**src/rtl/apb_bridge_pkg.sv**
```systemverilog
// Shared types and defaults for the APB side of the AHB-to-APB bridge:
// sequencer state encoding, slave address map and the default-map decode.
package apb_bridge_pkg;

    localparam int          DEF_ADDR_W   = 32;
    localparam int          DEF_DATA_W   = 32;
    localparam int          DEF_NUM_SLV  = 3;
    localparam logic [31:0] DEF_SLV_BASE = 32'h8000_0000;
    localparam logic [31:0] DEF_SLV_SIZE = 32'h0400_0000;

    typedef enum logic [2:0] {
        ST_IDLE     = 3'd0,
        ST_WWAIT    = 3'd1,
        ST_READ     = 3'd2,
        ST_WRITE    = 3'd3,
        ST_WRITEP   = 3'd4,
        ST_RENABLE  = 3'd5,
        ST_WENABLE  = 3'd6,
        ST_WENABLEP = 3'd7
    } state_e;

    function automatic logic is_setup(input state_e s);
        return (s == ST_READ) || (s == ST_WRITE) || (s == ST_WRITEP);
    endfunction

    function automatic logic is_enable(input state_e s);
        return (s == ST_RENABLE) || (s == ST_WENABLE) || (s == ST_WENABLEP);
    endfunction

    // One-hot select for the default address map; zero outside every window.
    function automatic logic [DEF_NUM_SLV-1:0] sel_decode(input logic [DEF_ADDR_W-1:0] addr);
        logic [DEF_NUM_SLV-1:0] sel;
        logic [DEF_ADDR_W:0]    lo;
        logic [DEF_ADDR_W:0]    a;
        sel = '0;
        a   = {1'b0, addr};
        for (int k = 0; k < DEF_NUM_SLV; k++) begin
            lo     = {1'b0, DEF_SLV_BASE} + (DEF_ADDR_W + 1)'(k) * {1'b0, DEF_SLV_SIZE};
            sel[k] = (a >= lo) && (a < lo + {1'b0, DEF_SLV_SIZE});
        end
        return sel;
    endfunction

endpackage

```
**src/rtl/apb_sel_decode.sv**
```systemverilog
// Combinational address-to-Pselx decode over NUM_SLV contiguous windows.
module apb_sel_decode
    import apb_bridge_pkg::*;
#(
    parameter int                ADDR_W   = DEF_ADDR_W,
    parameter int                NUM_SLV  = DEF_NUM_SLV,
    parameter logic [ADDR_W-1:0] SLV_BASE = ADDR_W'(DEF_SLV_BASE),
    parameter logic [ADDR_W-1:0] SLV_SIZE = ADDR_W'(DEF_SLV_SIZE)
) (
    input  logic [ADDR_W-1:0]  addr,
    output logic [NUM_SLV-1:0] pselx
);

    localparam bit IS_DEFAULT_MAP = (ADDR_W == DEF_ADDR_W) && (NUM_SLV == DEF_NUM_SLV) &&
                                    (SLV_BASE == DEF_SLV_BASE) && (SLV_SIZE == DEF_SLV_SIZE);

    if (IS_DEFAULT_MAP) begin : g_default
        assign pselx = sel_decode(addr);
    end else begin : g_generic
        // Window bounds are widened to 64 bits so the last window cannot wrap.
        for (genvar k = 0; k < NUM_SLV; k++) begin : g_win
            localparam logic [63:0] LO = 64'(SLV_BASE) + 64'(k) * 64'(SLV_SIZE);
            localparam logic [63:0] HI = LO + 64'(SLV_SIZE);
            assign pselx[k] = (64'(addr) >= LO) && (64'(addr) < HI);
        end
    end

endmodule

```
**src/rtl/apb_fsm_controller.sv**
```systemverilog
// APB-side sequencer of the AHB-to-APB bridge: turns qualified AHB transfers
// into APB SETUP/ENABLE cycles and stalls AHB via Hreadyout while busy.
module apb_fsm_controller
    import apb_bridge_pkg::*;
#(
    parameter int                ADDR_W   = DEF_ADDR_W,
    parameter int                DATA_W   = DEF_DATA_W,
    parameter int                NUM_SLV  = DEF_NUM_SLV,
    parameter logic [ADDR_W-1:0] SLV_BASE = ADDR_W'(DEF_SLV_BASE),
    parameter logic [ADDR_W-1:0] SLV_SIZE = ADDR_W'(DEF_SLV_SIZE)
) (
    input  logic               Hclk,
    input  logic               Hresetn,
    input  logic               valid,
    input  logic               Hwrite,
    input  logic               Hwritereg,
    input  logic [ADDR_W-1:0]  Haddr,
    input  logic [ADDR_W-1:0]  Haddr1,
    input  logic [ADDR_W-1:0]  Haddr2,
    input  logic [DATA_W-1:0]  Hwdata,
    input  logic [DATA_W-1:0]  Hwdata1,
    output logic               Pwrite,
    output logic               Penable,
    output logic [NUM_SLV-1:0] Pselx,
    output logic [ADDR_W-1:0]  Paddr,
    output logic [DATA_W-1:0]  Pwdata,
    output logic               Hreadyout
);

    state_e              state_q, state_d;
    logic [ADDR_W-1:0]   paddr_q, paddr_d;
    logic [DATA_W-1:0]   pwdata_q, pwdata_d;
    logic                pwrite_q, pwrite_d;
    logic                penable_q, penable_d;
    logic [NUM_SLV-1:0]  pselx_q, pselx_d;
    logic                hreadyout_q, hreadyout_d;
    logic [NUM_SLV-1:0]  sel_next;

    // Next state plus the address/data captured on entry to a setup state.
    always_comb begin
        // NOTE: every variable gets a default first so no path can infer a latch.
        state_d  = state_q;
        paddr_d  = paddr_q;
        pwdata_d = pwdata_q;

        unique case (state_q)
            ST_IDLE:     if (valid) state_d = Hwrite ? ST_WWAIT : ST_READ;
            ST_WWAIT:    state_d = valid ? ST_WRITEP : ST_WRITE;
            ST_READ:     state_d = ST_RENABLE;
            ST_WRITE:    state_d = valid ? ST_WENABLEP : ST_WENABLE;
            ST_WRITEP:   state_d = ST_WENABLEP;
            ST_RENABLE,
            ST_WENABLE:  state_d = !valid ? ST_IDLE : (Hwrite ? ST_WWAIT : ST_READ);
            ST_WENABLEP: state_d = !Hwritereg ? ST_READ : (valid ? ST_WRITEP : ST_WRITE);
            default:     state_d = ST_IDLE;
        endcase

        // A write issued straight after a pipelined enable is one AHB stage older.
        if (state_d == ST_READ) begin
            paddr_d = Haddr;
        end else if ((state_d == ST_WRITE) || (state_d == ST_WRITEP)) begin
            if (state_q == ST_WENABLEP) begin
                paddr_d  = Haddr2;
                pwdata_d = Hwdata1;
            end else begin
                paddr_d  = Haddr1;
                pwdata_d = Hwdata;
            end
        end
    end

    apb_sel_decode #(
        .ADDR_W   (ADDR_W),
        .NUM_SLV  (NUM_SLV),
        .SLV_BASE (SLV_BASE),
        .SLV_SIZE (SLV_SIZE)
    ) u_sel_decode (
        .addr  (paddr_d),
        .pselx (sel_next)
    );

    // Outputs are a function of the state being entered, so they register alongside it.
    always_comb begin
        pwrite_d    = pwrite_q;
        pselx_d     = pselx_q;
        penable_d   = 1'b0;
        hreadyout_d = 1'b1;
        if (is_setup(state_d)) begin
            pselx_d     = sel_next;
            pwrite_d    = (state_d != ST_READ);
            hreadyout_d = 1'b0;
        end else if (is_enable(state_d)) begin
            penable_d   = 1'b1;
        end else begin
            pselx_d     = '0;
        end
    end

    // NOTE: sequential state uses non-blocking assignments so every flop samples pre-edge values.
    always_ff @(posedge Hclk) begin
        if (!Hresetn) begin
            state_q     <= ST_IDLE;
            paddr_q     <= '0;
            pwdata_q    <= '0;
            pwrite_q    <= 1'b0;
            penable_q   <= 1'b0;
            pselx_q     <= '0;
            hreadyout_q <= 1'b1;
        end else begin
            state_q     <= state_d;
            paddr_q     <= paddr_d;
            pwdata_q    <= pwdata_d;
            pwrite_q    <= pwrite_d;
            penable_q   <= penable_d;
            pselx_q     <= pselx_d;
            hreadyout_q <= hreadyout_d;
        end
    end

    assign Pwrite    = pwrite_q;
    assign Penable   = penable_q;
    assign Pselx     = pselx_q;
    assign Paddr     = paddr_q;
    assign Pwdata    = pwdata_q;
    assign Hreadyout = hreadyout_q;

endmodule

```
**config.mk**
```make
export PLATFORM = ihp-sg13g2
export DESIGN_NAME = apb_fsm_controller
export DESIGN_NICKNAME = d
export VERILOG_FILES = /design/src/rtl/apb_bridge_pkg.sv /design/src/rtl/apb_sel_decode.sv /design/src/rtl/apb_fsm_controller.sv
export SDC_FILE = /design/constraint.sdc
export NUM_CORES = 1
export LEC_CHECK = 0
export BUFFER_PORTS_ARGS = -buffer_cell sg13g2_buf_4
export CAP_MARGIN = 20
export CORE_MARGIN = 24
export CORE_UTILIZATION = 52
export DETAILED_ROUTE_END_ITERATION = 8
export HOLD_SLACK_MARGIN = 0.03
export PLACE_DENSITY_LB_ADDON = 0.2
export SLEW_MARGIN = 20
export SYNTH_ARGS = -nofsm -noshare
export SYNTH_HDL_FRONTEND = slang
export SYNTH_SLANG_ARGS = --single-unit
```
**constraint.sdc**
```tcl
create_clock -name Hclk -period 1.8 [get_ports Hclk]
set_input_delay 0.09 -clock Hclk [delete_from_list [all_inputs] [get_ports Hclk]]
set_output_delay 0.09 -clock Hclk [all_outputs]
set_load 0.02 [all_outputs]
```
After elaboration in Yosys (flattened, before gate mapping)

Index checks and enable logic that the tools add are counted.
Widths: inputs -> output; s select.

Bitwise logic cells: 2
Magnitude comparators: 6
Multiplexer cells: 15
Eq/ne operators: 15
Reductions and logical operators: 12

Operator list:

| kind                 | count |
|---|---|
| $mux 32              | 4 |
| $ge 32x32->1 const B | 3 |
| $lt 32x32->1 const B | 3 |
| $eq 3x3->1 const B   | 8 |
| $pmux 3 s7           | 1 |
| $mux 3               | 5 |
| $eq 3x2->1 const B   | 4 |
| $logic_or 1x1->1     | 5 |
| $mux 2               | 2 |
| $reduce_or 2->1      | 2 |
| $eq 3x1->1 const B   | 1 |
| $logic_and 1x1->1    | 3 |
| $logic_not 3->1      | 1 |
| $mux 1               | 3 |
| $ne 3x2->1 const B   | 1 |
| $ne 2x2->1 const B   | 1 |
| $not 1->1            | 2 |
| $reduce_and 2->1     | 1 |

Register bits after elaboration: 73
Output and inout port bits: 70
Logic and storage cells: 57
Input port bits: 165

Logic depth before layout (Yosys ltp)

Gate-level depths: netlist of run 1.

Depth in word-level cells: 10
Gate-level depth with buffers: 11
Gate-level depth less buffers: 7

Cells and area by module

A second synthesis of run 1 with hierarchy kept.

Cell total of the unflattened synthesis: 423
Area, all modules: 8170.2 um^2

By module, submodules not included:

| module             | sequential area each (um^2) | area an instance (um^2) | instances | cells an instance |
|---|---|---|---|---|
| apb_fsm_controller | 3576.2                      | 8108.5                  | 1         | 416 |
| apb_sel_decode     | 0.0                         | 61.7                    | 1         | 7 |

Least setup slack after synthesis of run 1

No wires, ideal clock.

Kind: register to register
Start: register state_q[1]
End: register pselx_q[0] (netlist: Pselx[0])
Data required time: 1.670 ns
Setup time: 0.130 ns
Path slack: 0.590 ns
Cell stages (with the launch flop): 10
Data arrival time: 1.080 ns
Cells stage by stage: dfrbpq_1 > buf_8 > or2_1 > buf_2 > o21ai_1 > nand2_2 > a22oi_1 > mux2_1 > nand4_1 > o21ai_1

Cells in the longest elaborated chain, start to end: 10

Ends and longest elaborated chain:

| element                                      | line                                           | RTL |
|---|---|---|
| from (decl)                                  | apb_fsm_controller.sv:30                       | `state_e state_q, state_d;` |
| from (signal assigned)                       | apb_fsm_controller.sv:110                      | `state_q <= state_d;` |
| $eq 3x3->1                                   | apb_fsm_controller.sv:46                       | `unique case (state_q)` |
| $reduce_or 2->1                              | apb_fsm_controller.sv:46                       |  |
| $pmux 3 s7                                   | apb_fsm_controller.sv:46                       |  |
| $eq 3x2->1 or $eq 3x3->1 (tied branches)     | apb_bridge_pkg.sv:23, apb_fsm_controller.sv:61 |  |
| $logic_or 1x1->1                             | apb_fsm_controller.sv:61                       | `end else if ((state_d == ST_WRITE) \|\| (state_d == ST_WRITEP)) begin` |
| $mux 32                                      | apb_fsm_controller.sv:61                       |  |
| $mux 32                                      | apb_fsm_controller.sv:59                       | `if (state_d == ST_READ) begin` |
| $ge 32x32->1 or $lt 32x32->1 (tied branches) | apb_bridge_pkg.sv:39                           | `sel[k] = (a >= lo) && (a < lo + {1'b0, DEF_SLV_SIZE});` |
| $logic_and 1x1->1                            | apb_bridge_pkg.sv:39                           |  |
| $mux 3                                       | apb_fsm_controller.sv:88                       | `if (is_setup(state_d)) begin` |
| to (signal assigned)                         | apb_fsm_controller.sv:115                      | `pselx_q <= pselx_d;` |
| to (decl)                                    | apb_fsm_controller.sv:35                       | `logic [NUM_SLV-1:0] pselx_q, pselx_d;` |

Parallel ways exist; a longest one is shown, timed or not.
A chain may end at the register's enable or synchronous reset.

Worst setup path after layout of run 1

Start: register state_q[2]
End: register pwdata_q[12] (netlist: Pwdata[12])

Cells in the longest elaborated chain, start to end: 6

Ends and longest elaborated chain:

| element                                       | line                      | RTL |
|---|---|---|
| $eq 3x3->1                                    | apb_fsm_controller.sv:46  |  |
| $reduce_or 2->1                               | apb_fsm_controller.sv:46  |  |
| $pmux 3 s7                                    | apb_fsm_controller.sv:46  |  |
| $eq 3x2->1 (tied with other cells)            | apb_fsm_controller.sv:61  |  |
| $logic_or 1x1->1 or $not 1->1 (tied branches) | n/a                       |  |
| $reduce_and 2->1 (no source line)             | n/a                       |  |
| to (signal assigned)                          | apb_fsm_controller.sv:112 | `pwdata_q <= pwdata_d;` |
| to (decl)                                     | apb_fsm_controller.sv:32  | `logic [DATA_W-1:0] pwdata_q, pwdata_d;` |

Parallel ways exist; a longest one is shown, timed or not.

==> results of run 1 <==
## placed cells by master, fill, tap and decap left out, drive strengths merged
cell type,n
nor2,70
nor3,5
a21oi,127
or2,4
nand4,1
nor2b,27
buf,320
inv,15
mux2,6
nand2b,7
and2,32
a22oi,4
nand3b,4
tiehi,73
nand3,4
dfrbpq,73
nand2,101
dlygate4sd3,72
a21o,1
o21ai,42
## per-layer routing
metal | vias up | track usage, % | wire (um)
Metal2 | 2963 | 41.8 | 16800
Metal5 | - | 0 | 52
Metal3 | 578 | 20.4 | 13100
Metal1 | 2699 | - | -
Metal4 | 6 | 2.76 | 4050
## sequential cells by signal (all words and copies together), names as in the netlist
register   flops
state_q        3
Pwdata        32
Penable        1
Paddr         32
Pselx          3
Pwrite         1
Hreadyout      1
## through the flow
step,TNS (ns),setup WS [ns],cell area (um2),utilization (%)
final,0,0.0585,13400,93.7
after global routing,-0.0326,-0.0190,13400,93.7
after CTS,0,0.0384,13400,93.4
after detailed placement,0,0.212,11800,82.2
after global placement,0,0.329,11800,82.2
after floorplan,0,0.590,8320,-
## area by class of cell
type,count,area [um2]
clock inverters,7,38.1
tie cells,73,530
inverters,8,45.4
clock buffers,17,392
repair buffers,375,5110
multi-input cells,435,3740
flip-flops and latches,73,3580
fillers,311,907
## kinds of logic (layout without fill, tap and decap cells)
group | count (synthesis) | count (layout)
buf+inv | 55 | 407
compound gates | 174 | 174
simple gates | 255 | 255
mux | 6 | 6
other cells | 1 | 73
flops | 73 | 73
## worst max path at each step
stage | from | end | slack (ns)
floorplan | state_q[1] | Pselx[0] | 0.59
global placement | state_q[0] | Paddr[23] | 0.33
detailed placement | state_q[1] | Paddr[14] | 0.21
CTS | state_q[1] | Pwdata[12] | 0.04
global route | state_q[2] | Pwdata[12] | -0.02
finish | state_q[2] | Pwdata[12] | 0.06
## where the power goes
group / switching (mW) / internal, mW
clock: 0.507 / 0.682
combinational: 1.21 / 0.971
sequential: 0.165 / 2.65
total: 1.88 / 4.30
## worst reg2reg max path: stages, from the launching register on
cell and delay (ns):
dfrbpq_1 0.24, buf_2 0.14, nand3_1 0.15, buf_2 0.16, buf_1 0.13, buf_1 0.13
nand2_1 0.06, a21oi_1 0.07, dlygate4sd3_1 0.39, a21oi_1 0.08, nor2_1 0.07
## Yosys cell counts
cell	n	area [um2]
nand2_2	2	21.8
dfrbpq_1	73	3580
nand2b_2	1	14.5
buf_8	1	23.6
nand4_1	1	10.9
nor2_2	1	10.9
nor2b_1	27	245
and2_1	32	290
tiehi	1	7.26
nand2_1	99	719
a21oi_1	127	1150
inv_1	8	43.5
a22oi_1	4	43.4
nor3_1	4	36.3
nor3_2	1	16.3
nand3_1	4	36.3
buf_1	24	174
buf_4	5	72.6
a21o_1	1	12.7
o21ai_1	42	381
or2_1	4	36.3
mux2_1	6	109
buf_2	17	154
nor2_1	69	501
nand2b_1	6	54.4
nand3b_1	4	50.8
## what timing repair did
| item | 4_1_cts | 5_1_grt |
|---|---|---|
| setup endpoints to repair | 0 | 18 |
| gates resized for setup | 0 | 13 |
| endpoints found under the hold margin | 60 | 0 |
| hold buffers | 72 | 0 |
| setup buffers | 0 | 1 |
==> results.tsv, run 1 <==
stage	metric	value	unit
worst_setup_path	startpoint_type	register	
clock_network	worstSkewPairLatency	0.34	ns
clock_network	clockBufferDepth	2	
routing	vias_per_cell	6.32	
clock_network	tritoncts	built	
routing	firstDrtPassIters	5	
worst_setup_path	rrSetupSlack	0.06	ns
synthesis	yosys.area_share.simple	26.2	%
synthesis	yosysWarnings	1	
routing	drc	0	
worst_setup_path	cp.depth	10	
worst_setup_path	reg2reg_depth	10	
placed_design	place_congestion	0.620	
worst_setup_path	critical-path-slowest-cell	dlygate4sd3_1	
worst_setup_path	critPathMaxStageDelay	0.39	ns
die	start_util	54.3	%
sta	finalHoldViolCount	0	
synthesis	yosysUniqueCellTypes	26	
synthesis	synth_compound_area_share	20.4	%
die	coreArea	14300	um2
min_path	worstHoldPathType	in -> reg	
sta	finClkSkew	0.00576	ns
worst_setup_path	path_class	reg -> reg	
routing	ant_nets	0	
worst_setup_path	arrival	1.96	ns
worst_setup_path	crit_path_end_kind	register	
routing	vias	6246	
cells_and_area	final_cells	988	
worst_setup_path	crit_path_cell_trace	buf_2 -> nand3_1 -> buf_2 -> buf_1 -> buf_1 -> nand2_1 -> a21oi_1 -> dlygate4sd3_1 -> a21oi_1 -> nor2_1	
placed_design	dp_hpwl	20.9	mm
clock_network	clkSinkCount	73	
sta	finalMaxSlewViolations	0	
synthesis	netlist_instances	564	
pwr	vdd_drop_max	7.16	mV
min_path	holdPathEnd	Pwdata[20]	
clock_network	cts_max_level	4	
cells_and_area	syn2layout_area_growth	72.4	%
die	die_w	170	um
sta	max_freq	0.574	GHz
worst_setup_path	required	2.02	ns
worst_setup_path	path_buf_inv	5	
die	row_count	31	
die	die_height	170	um
sta	drv_fanout	1	
sta	fin_crit_sh	96.8	%
pwr	p_total	6.18	mW
synthesis	synthXorXnorAreaFrac	0	%
job	drv_cap	0	
sta	relSlewSlack	90.7	%
global_routing	grt_pass1_wl	48.8	mm
placed_design	port_buffers	234	
clock_network	clk_pin_slew	0.04	ns
min_path	worstHoldStart	Hwdata[20]	
die	n_tap_cell	0	
routing	wire_per_inst	34.4	um
pwr	power_leakage	227	nW
global_routing	grt_antenna_before_repair	0	
clock_network	clockRootBuffer	buf_4	
min_path	whs_path_depth	5	
worst_setup_path	worstReg2RegEnd	Pwdata[12]	
synthesis	synth_seq_cells	73	
sta	setup_violations	0	
cells_and_area	drive_gt1_share	27.3	%
worst_setup_path	cp_max_fo	6	
die	ios	235	
global_routing	grt_start_max_net_pins	17	
placed_design	place_inst	891	
routing	drt_iter0_markers	768	
clock_network	cts_buffers	17	
pwr	power.density	460	nW/um2
synthesis	syn_avg_cell_area	13.8	um2
die	dieArea	29000	um2
status	failed_checks	max-fanout violations	
status	outcome	finished with violations	
routing	routed_wirelength	34.0	mm
synthesis	yosysSeqAreaShare	45.9	%
synthesis	synth_comb_area_leader	simple AND/OR/NAND/NOR gates	
global_routing	grt_pass1_vias	5928	
cells_and_area	final_nets	1148	
global_routing	grt_util_all_layers	15.5	%
sta	whs	0.0540	ns
sta	rsz0062_at_grt	true	
sta	finalCriticalPeriod	1.74	ns
global_routing	overflow	0	
synthesis	syn-cell-area	7790	um2
worst_setup_path	path_delay_family	buffers and inverters	
worst_setup_path	rr_startpoint	state_q[2]	
sta	max_slew.worst_pin.slew	0.233	ns
cells_and_area	n_antenna_cell	0	
synthesis	muxShareOfSynthArea	1.40	%
No activity file was read; power rests on OpenSTA's default activity.
==> run 2, diff against run 1 <==
Settings changed: PLACE_DENSITY from default to 0.95, PLACE_DENSITY_LB_ADDON 0.2 to default.
==> results.tsv, run 2 (synthesis results as in run 1) <==
stage	metric	value	unit	change
clock_network	tritoncts	built		unchanged
global_routing	grt_util_all_layers	14.1	%	was 15.5%
worst_setup_path	critical-path-slowest-cell	dfrbpq_1		was dlygate4sd3_1
clock_network	clockRootBuffer	buf_4		unchanged
worst_setup_path	path_delay_family	buffers and inverters		unchanged
pwr	power_leakage	230	nW	was 227 nW
sta	setup_violations	0		unchanged
cells_and_area	syn2layout_area_growth	66.7	%	was 72.4%
sta	finClkSkew	0.00845	ns	was 0.00576 ns
routing	wire_per_inst	33.2	um	was 34.4 um
min_path	worstHoldPathType	in -> reg		unchanged
global_routing	grt_antenna_before_repair	0		unchanged
die	coreArea	14300	um2	unchanged
cells_and_area	drive_gt1_share	27.7	%	was 27.3%
sta	drv_fanout	1		unchanged
sta	finalCriticalPeriod	1.73	ns	was 1.74 ns
clock_network	clkSinkCount	73		unchanged
die	row_count	31		unchanged
pwr	power.density	468	nW/um2	was 460 nW/um2
placed_design	place_congestion	0.659		was 0.620
sta	fin_crit_sh	95.9	%	was 96.8%
routing	ant_nets	0		unchanged
worst_setup_path	required	2.01	ns	was 2.02 ns
global_routing	grt_start_max_net_pins	17		unchanged
worst_setup_path	startpoint_type	register		unchanged
routing	vias	5988		was 6246
worst_setup_path	path_buf_inv	4		was 5
cells_and_area	fin_area	13000	um2	was 13400 um2
job	drv_cap	0		unchanged
sta	max_slew.worst_pin.slew	0.238	ns	was 0.233 ns
routing	drc	0		unchanged
pwr	vdd_drop_max	6.25	mV	was 7.16 mV
routing	routed_wirelength	31.9	mm	was 34.0 mm
worst_setup_path	crit_path_end_kind	register		unchanged
sta	finalHoldViolCount	0		unchanged
worst_setup_path	cp_max_fo	8		was 6
die	die_height	170	um	unchanged
sta	finalMaxSlewViolations	0		unchanged
placed_design	dp_hpwl	21.5	mm	was 20.9 mm
worst_setup_path	critPathMaxStageDelay	0.21	ns	was 0.39 ns
sta	relSlewSlack	90.5	%	was 90.7%
status	failed_checks	max-fanout violations		unchanged
die	die_w	170	um	unchanged
global_routing	overflow	0		unchanged
cells_and_area	regArea	3580	um2	about the same
routing	firstDrtPassIters	5		unchanged
cells_and_area	n_antenna_cell	0		unchanged
cells_and_area	multi_input_comb_area	3740	um2	unchanged
cells_and_area	final_nets	1121		was 1148
routing	vias_per_cell	6.23		was 6.32
worst_setup_path	path_class	reg -> reg		unchanged
worst_setup_path	crit_path_cell_trace	buf_2 -> nand2_2 -> o21ai_1 -> nand2_2 -> buf_2 -> buf_1 -> buf_1 -> a21oi_1 -> a21oi_1 -> nor2_1		was buf_2 -> nand3_1 -> buf_2 -> buf_1 -> buf_1 -> nand2_1 -> a21oi_1 -> dlygate4sd3_1 -> a21oi_1 -> nor2_1
global_routing	grt_pass1_wl	44.6	mm	was 48.8 mm
placed_design	port_buffers	234		unchanged
die	start_util	54.3	%	unchanged
cells_and_area	layout_commonest_cell	buf_4		unchanged
status	outcome	finished with violations		unchanged
global_routing	grt_pass1_vias	5464		was 5928
clock_network	worstSkewPairLatency	0.34	ns	about the same
clock_network	cts_max_level	4		unchanged
cells_and_area	fillCellCount	419		was 311
cells_and_area	mostFrequentLayoutCells	235 x buf_4, 127 x a21oi_1, 99 x nand2_1		was 238 x buf_4, 127 x a21oi_1, 99 x nand2_1
routing	drt_iter0_markers	725		was 768
clock_network	clockBufferDepth	2		unchanged
clock_network	clk_pin_slew	0.04	ns	about the same
placed_design	placed_area	11800	um2	about the same
die	dieArea	29000	um2	unchanged
clock_network	cts_buffers	17		unchanged
die	ios	235		unchanged
die	n_tap_cell	0		unchanged
sta	max_freq	0.579	GHz	was 0.574 GHz
cells_and_area	final_core_utilization	90.6	%	was 93.7%
worst_setup_path	arrival	1.94	ns	was 1.96 ns
[run 2: layout make-up]
type	instances	share of cell area [%]
timing repair buffer	348	35.9
multi-input combinational	435	28.8
sequential	73	27.5
tie	73	4.08
clock buffer	17	3.02
inverter	8	0.349
clock inverter	7	0.293
[run 2: through the flow]
stage | power (mW) | instances | setup slack [ns] | TNS, ns | hold WS [ns]
6_report | 6.07 | 961 | 0.0740 | 0 | 0.0438
5_1_grt | 6.32 | 961 | -0.0203 | -0.0810 | 0.0168
4_1_cts | 5.91 | 955 | 0.0851 | 0 | 0.0308
3_5_place_dp | 4.67 | 887 | 0.162 | 0 | 0.271
3_3_place_gp | 4.57 | 887 | 0.315 | 0 | 0.267
2_1_floorplan | 3.83 | 636 | 0.590 | 0 | 0.201
[run 2: path summary, 6_finish.rpt]
path | to | cells after the start | slack (ns) | start
worst max-delay path | Pwdata[19] | 10 | 0.07 | state_q[2]
worst min-delay path | Pwdata[27] | 5 | 0.04 | Hwdata[27]
worst max register to register | Pwdata[19] | 10 | 0.07 | state_q[2]
worst min register to register | Pselx[2] | 2 | 0.29 | Pselx[2]
[run 2: power breakdown]
group,switching [mW],internal (mW)
registers,0.153,2.64
logic,1.16,0.923
clock network,0.510,0.682
total,1.82,4.25
[run 2: worst register-to-register path: cells and delay by family, from the launching register on]
family	cells	stage delay [ns]
AOI/OAI and AO/OA	3	0.44
buffers and inverters	4	0.63
DFF	1	0.21
and+or+nand+nor	3	0.31
[run 2: what timing repair did]
item | CTS | global route
hold buffers | 44 | 3
setup endpoints to repair | 0 | 30
gates resized for setup | 0 | 3
endpoints found under the hold margin | 44 | 3
setup buffers | 0 | 3
[run 2: routing by layer]
layer   GRT usage, %  vias up  wire, um
Metal1             -     2645         -
Metal2          37.7     2801     15600
Metal3          19.2      528     12700
Metal4          1.54       14      3360
Metal5         0.369        -       251
==> run 3, diff against run 2 <==
Settings changed: CORE_UTILIZATION 52 to 44, PLACE_DENSITY 0.95 to 0.79.
Clock period 1.8 ns to 1.5 ns, I/O delays scaled along.
==> results.tsv, run 3 (synthesis results as in run 1) <==
stage	metric	value	unit	change
status	outcome	finished with violations		unchanged
status	failed_checks	max-fanout violations		unchanged
global_routing	grt_start_max_net_pins	17		unchanged
cells_and_area	drive_gt1_share	28.1	%	was 27.7%
pwr	vdd_drop_max	9.02	mV	was 6.25 mV
sta	drv_fanout	1		unchanged
clock_network	cts_max_level	4		unchanged
sta	setup_violations	0		unchanged
die	row_count	34		was 31
clock_network	worstSkewPairLatency	0.34	ns	about the same
routing	wire_per_inst	28.5	um	was 33.2 um
pwr	power_leakage	350	nW	was 230 nW
clock_network	clkSinkCount	73		unchanged
routing	routed_wirelength	29.0	mm	was 31.9 mm
sta	finalMaxSlewViolations	0		unchanged
die	dieArea	32800	um2	was 29000 um2
die	n_tap_cell	0		unchanged
placed_design	place_congestion	0.624		was 0.659
sta	finClkSkew	0.00420	ns	was 0.00845 ns
routing	drt_iter0_markers	268		was 725
worst_setup_path	path_delay_family	buffers and inverters		unchanged
worst_setup_path	crit_path_end_kind	register		unchanged
pwr	power.density	523	nW/um2	was 468 nW/um2
routing	firstDrtPassIters	4		was 5
die	ios	235		unchanged
routing	routed-wl-metal4	1.33	mm	was 3.36 mm
global_routing	grt_util_all_layers	11.6	%	was 14.1%
global_routing	overflow	0		unchanged
cells_and_area	fin_area	13900	um2	was 13000 um2
placed_design	dp_hpwl	20.7	mm	was 21.5 mm
worst_setup_path	arrival	1.60	ns	was 1.94 ns
cells_and_area	layout_commonest_cell	buf_4		unchanged
job	drv_cap	0		unchanged
sta	finalHoldViolCount	0		unchanged
worst_setup_path	critPathMaxStageDelay	0.22	ns	was 0.21 ns
global_routing	grt_pass1_vias	5513		was 5464
sta	max_freq	0.709	GHz	was 0.579 GHz
die	die_w	181	um	was 170 um
worst_setup_path	startpoint_type	register		unchanged
sta	fin_crit_sh	94.0	%	was 95.9%
cells_and_area	final_core_utilization	81.3	%	was 90.6%
clock_network	cts_buffers	17		unchanged
cells_and_area	final_cells	1017		was 961
pwr	p_total	7.26	mW	was 6.07 mW
cells_and_area	syn2layout_area_growth	78.2	%	was 66.7%
routing	vias_per_cell	5.41		was 6.23
global_routing	grt_antenna_before_repair	0		unchanged
routing	drc	0		unchanged
routing	vias	5506		was 5988
sta	finalCriticalPeriod	1.41	ns	was 1.73 ns
worst_setup_path	path_buf_inv	3		was 4
cells_and_area	n_antenna_cell	0		unchanged
die	coreArea	17100	um2	was 14300 um2
sta	relSlewSlack	90.6	%	was 90.5%
sta	rsz0062_at_grt	true		
routing	ant_nets	0		unchanged
clock_network	clockBufferDepth	2		unchanged
global_routing	grt_pass1_wl	42.1	mm	was 44.6 mm
worst_setup_path	critical-path-slowest-cell	dfrbpq_2		was dfrbpq_1
clock_network	clk_pin_slew	0.03	ns	was 0.04 ns
clock_network	tritoncts	built		unchanged
placed_design	place_inst	899		was 887
routing	metal3WireLength	12.8	mm	was 12.7 mm
placed_design	port_buffers	234		unchanged
cells_and_area	final_nets	1177		was 1121
worst_setup_path	rrSetupSlack	0.09	ns	was 0.07 ns
die	start_util	45.6	%	was 54.3%
worst_setup_path	cp_max_fo	8		unchanged
clock_network	clockRootBuffer	buf_4		unchanged
worst_setup_path	crit_path_cell_trace	inv_1 -> buf_1 -> nor3_2 -> nor2_2 -> buf_2 -> mux2_1 -> nand2b_1 -> o21ai_1		was buf_2 -> nand2_2 -> o21ai_1 -> nand2_2 -> buf_2 -> buf_1 -> buf_1 -> a21oi_1 -> a21oi_1 -> nor2_1
die	die_height	181	um	was 170 um
sta	max_slew.worst_pin.slew	0.236	ns	was 0.238 ns
worst_setup_path	required	1.69	ns	was 2.01 ns
placed_design	placed_area	11900	um2	was 11800 um2
min_path	worstHoldPathType	in -> reg		unchanged
worst_setup_path	path_class	reg -> reg		unchanged
routing	wl_metal2	14.9	mm	was 15.6 mm
cells_and_area	mostFrequentLayoutCells	242 x buf_4, 127 x a21oi_1, 99 x nand2_1		was 235 x buf_4, 127 x a21oi_1, 99 x nand2_1
==> run 3: cell count changes in the layout (fill, tap and decap cells not counted) <==
| cell | change |
|---|---|
| or2_2 | -1 |
| dfrbpq_2 | +2 |
| dlygate4sd3_1 | +44 |
| inv_2 | -1 |
| buf_2 | +10 |
| buf_4 | +7 |
| nor2_1 | -2 |
| nor2_2 | +2 |
| buf_1 | -6 |
| dfrbpq_1 | -2 |
| or2_1 | +1 |
| inv_1 | +1 |
| buf_8 | +1 |
==> run 3: path summary, 6_finish.rpt <==
kind,start,endpoint,depth (start not counted)
worst max register to register,state_q[1],Pselx[1],8
worst min register to register,Pwdata[7],Pwdata[7],2
worst min-delay path,Hwdata1[12],Pwdata[12],5
worst max-delay path,state_q[1],Pselx[1],8
==> run 3: repair_timing <==
action / CTS / global route
hold buffers: 91 / 0
setup endpoints to repair: 0 / 57
hold endpoints to repair: 67 / 0
resized for setup: 0 / 9
setup buffers: 0 / 3
==> run 3: final cells by class <==
type	instances	area (um2)
timing repair buffer	404	5560
multi-input combinational	435	3750
sequential	73	3580
fill	643	3200
tie	73	530
clock buffer	17	392
inverter	8	43.5
clock inverter	7	38.1
==> run 3: metrics by stage <==
stage          setup WS [ns]  TNS, ns  hold slack (ns)
2_1_floorplan          0.290        0            0.186
3_3_place_gp           0.123        0            0.254
3_5_place_dp          0.0328        0            0.253
4_1_cts              0.00663        0           0.0309
5_1_grt             -0.00663  -0.0167           0.0366
6_report              0.0901        0           0.0468
==> run 3: worst min-delay path, cell delays in order <==
cell and delay, ns:
buf_4 0.06, nand2_1 0.04, a21oi_1 0.09, a21oi_1 0.05, nor2_1 0.04
==> run 3: report_power, final <==
part	total [mW]	internal, mW	switching (mW)
logic	2.52	1.23	1.29
registers	3.35	3.18	0.172
clock network	1.39	0.818	0.572
total	7.26	5.22	2.04
==> run 3: layer usage <==
metal	GRT usage, %	part of all wire, %
Metal4	0.769	4.6
Metal2	29.2	51
Metal3	17.9	44
Metal5	0	0
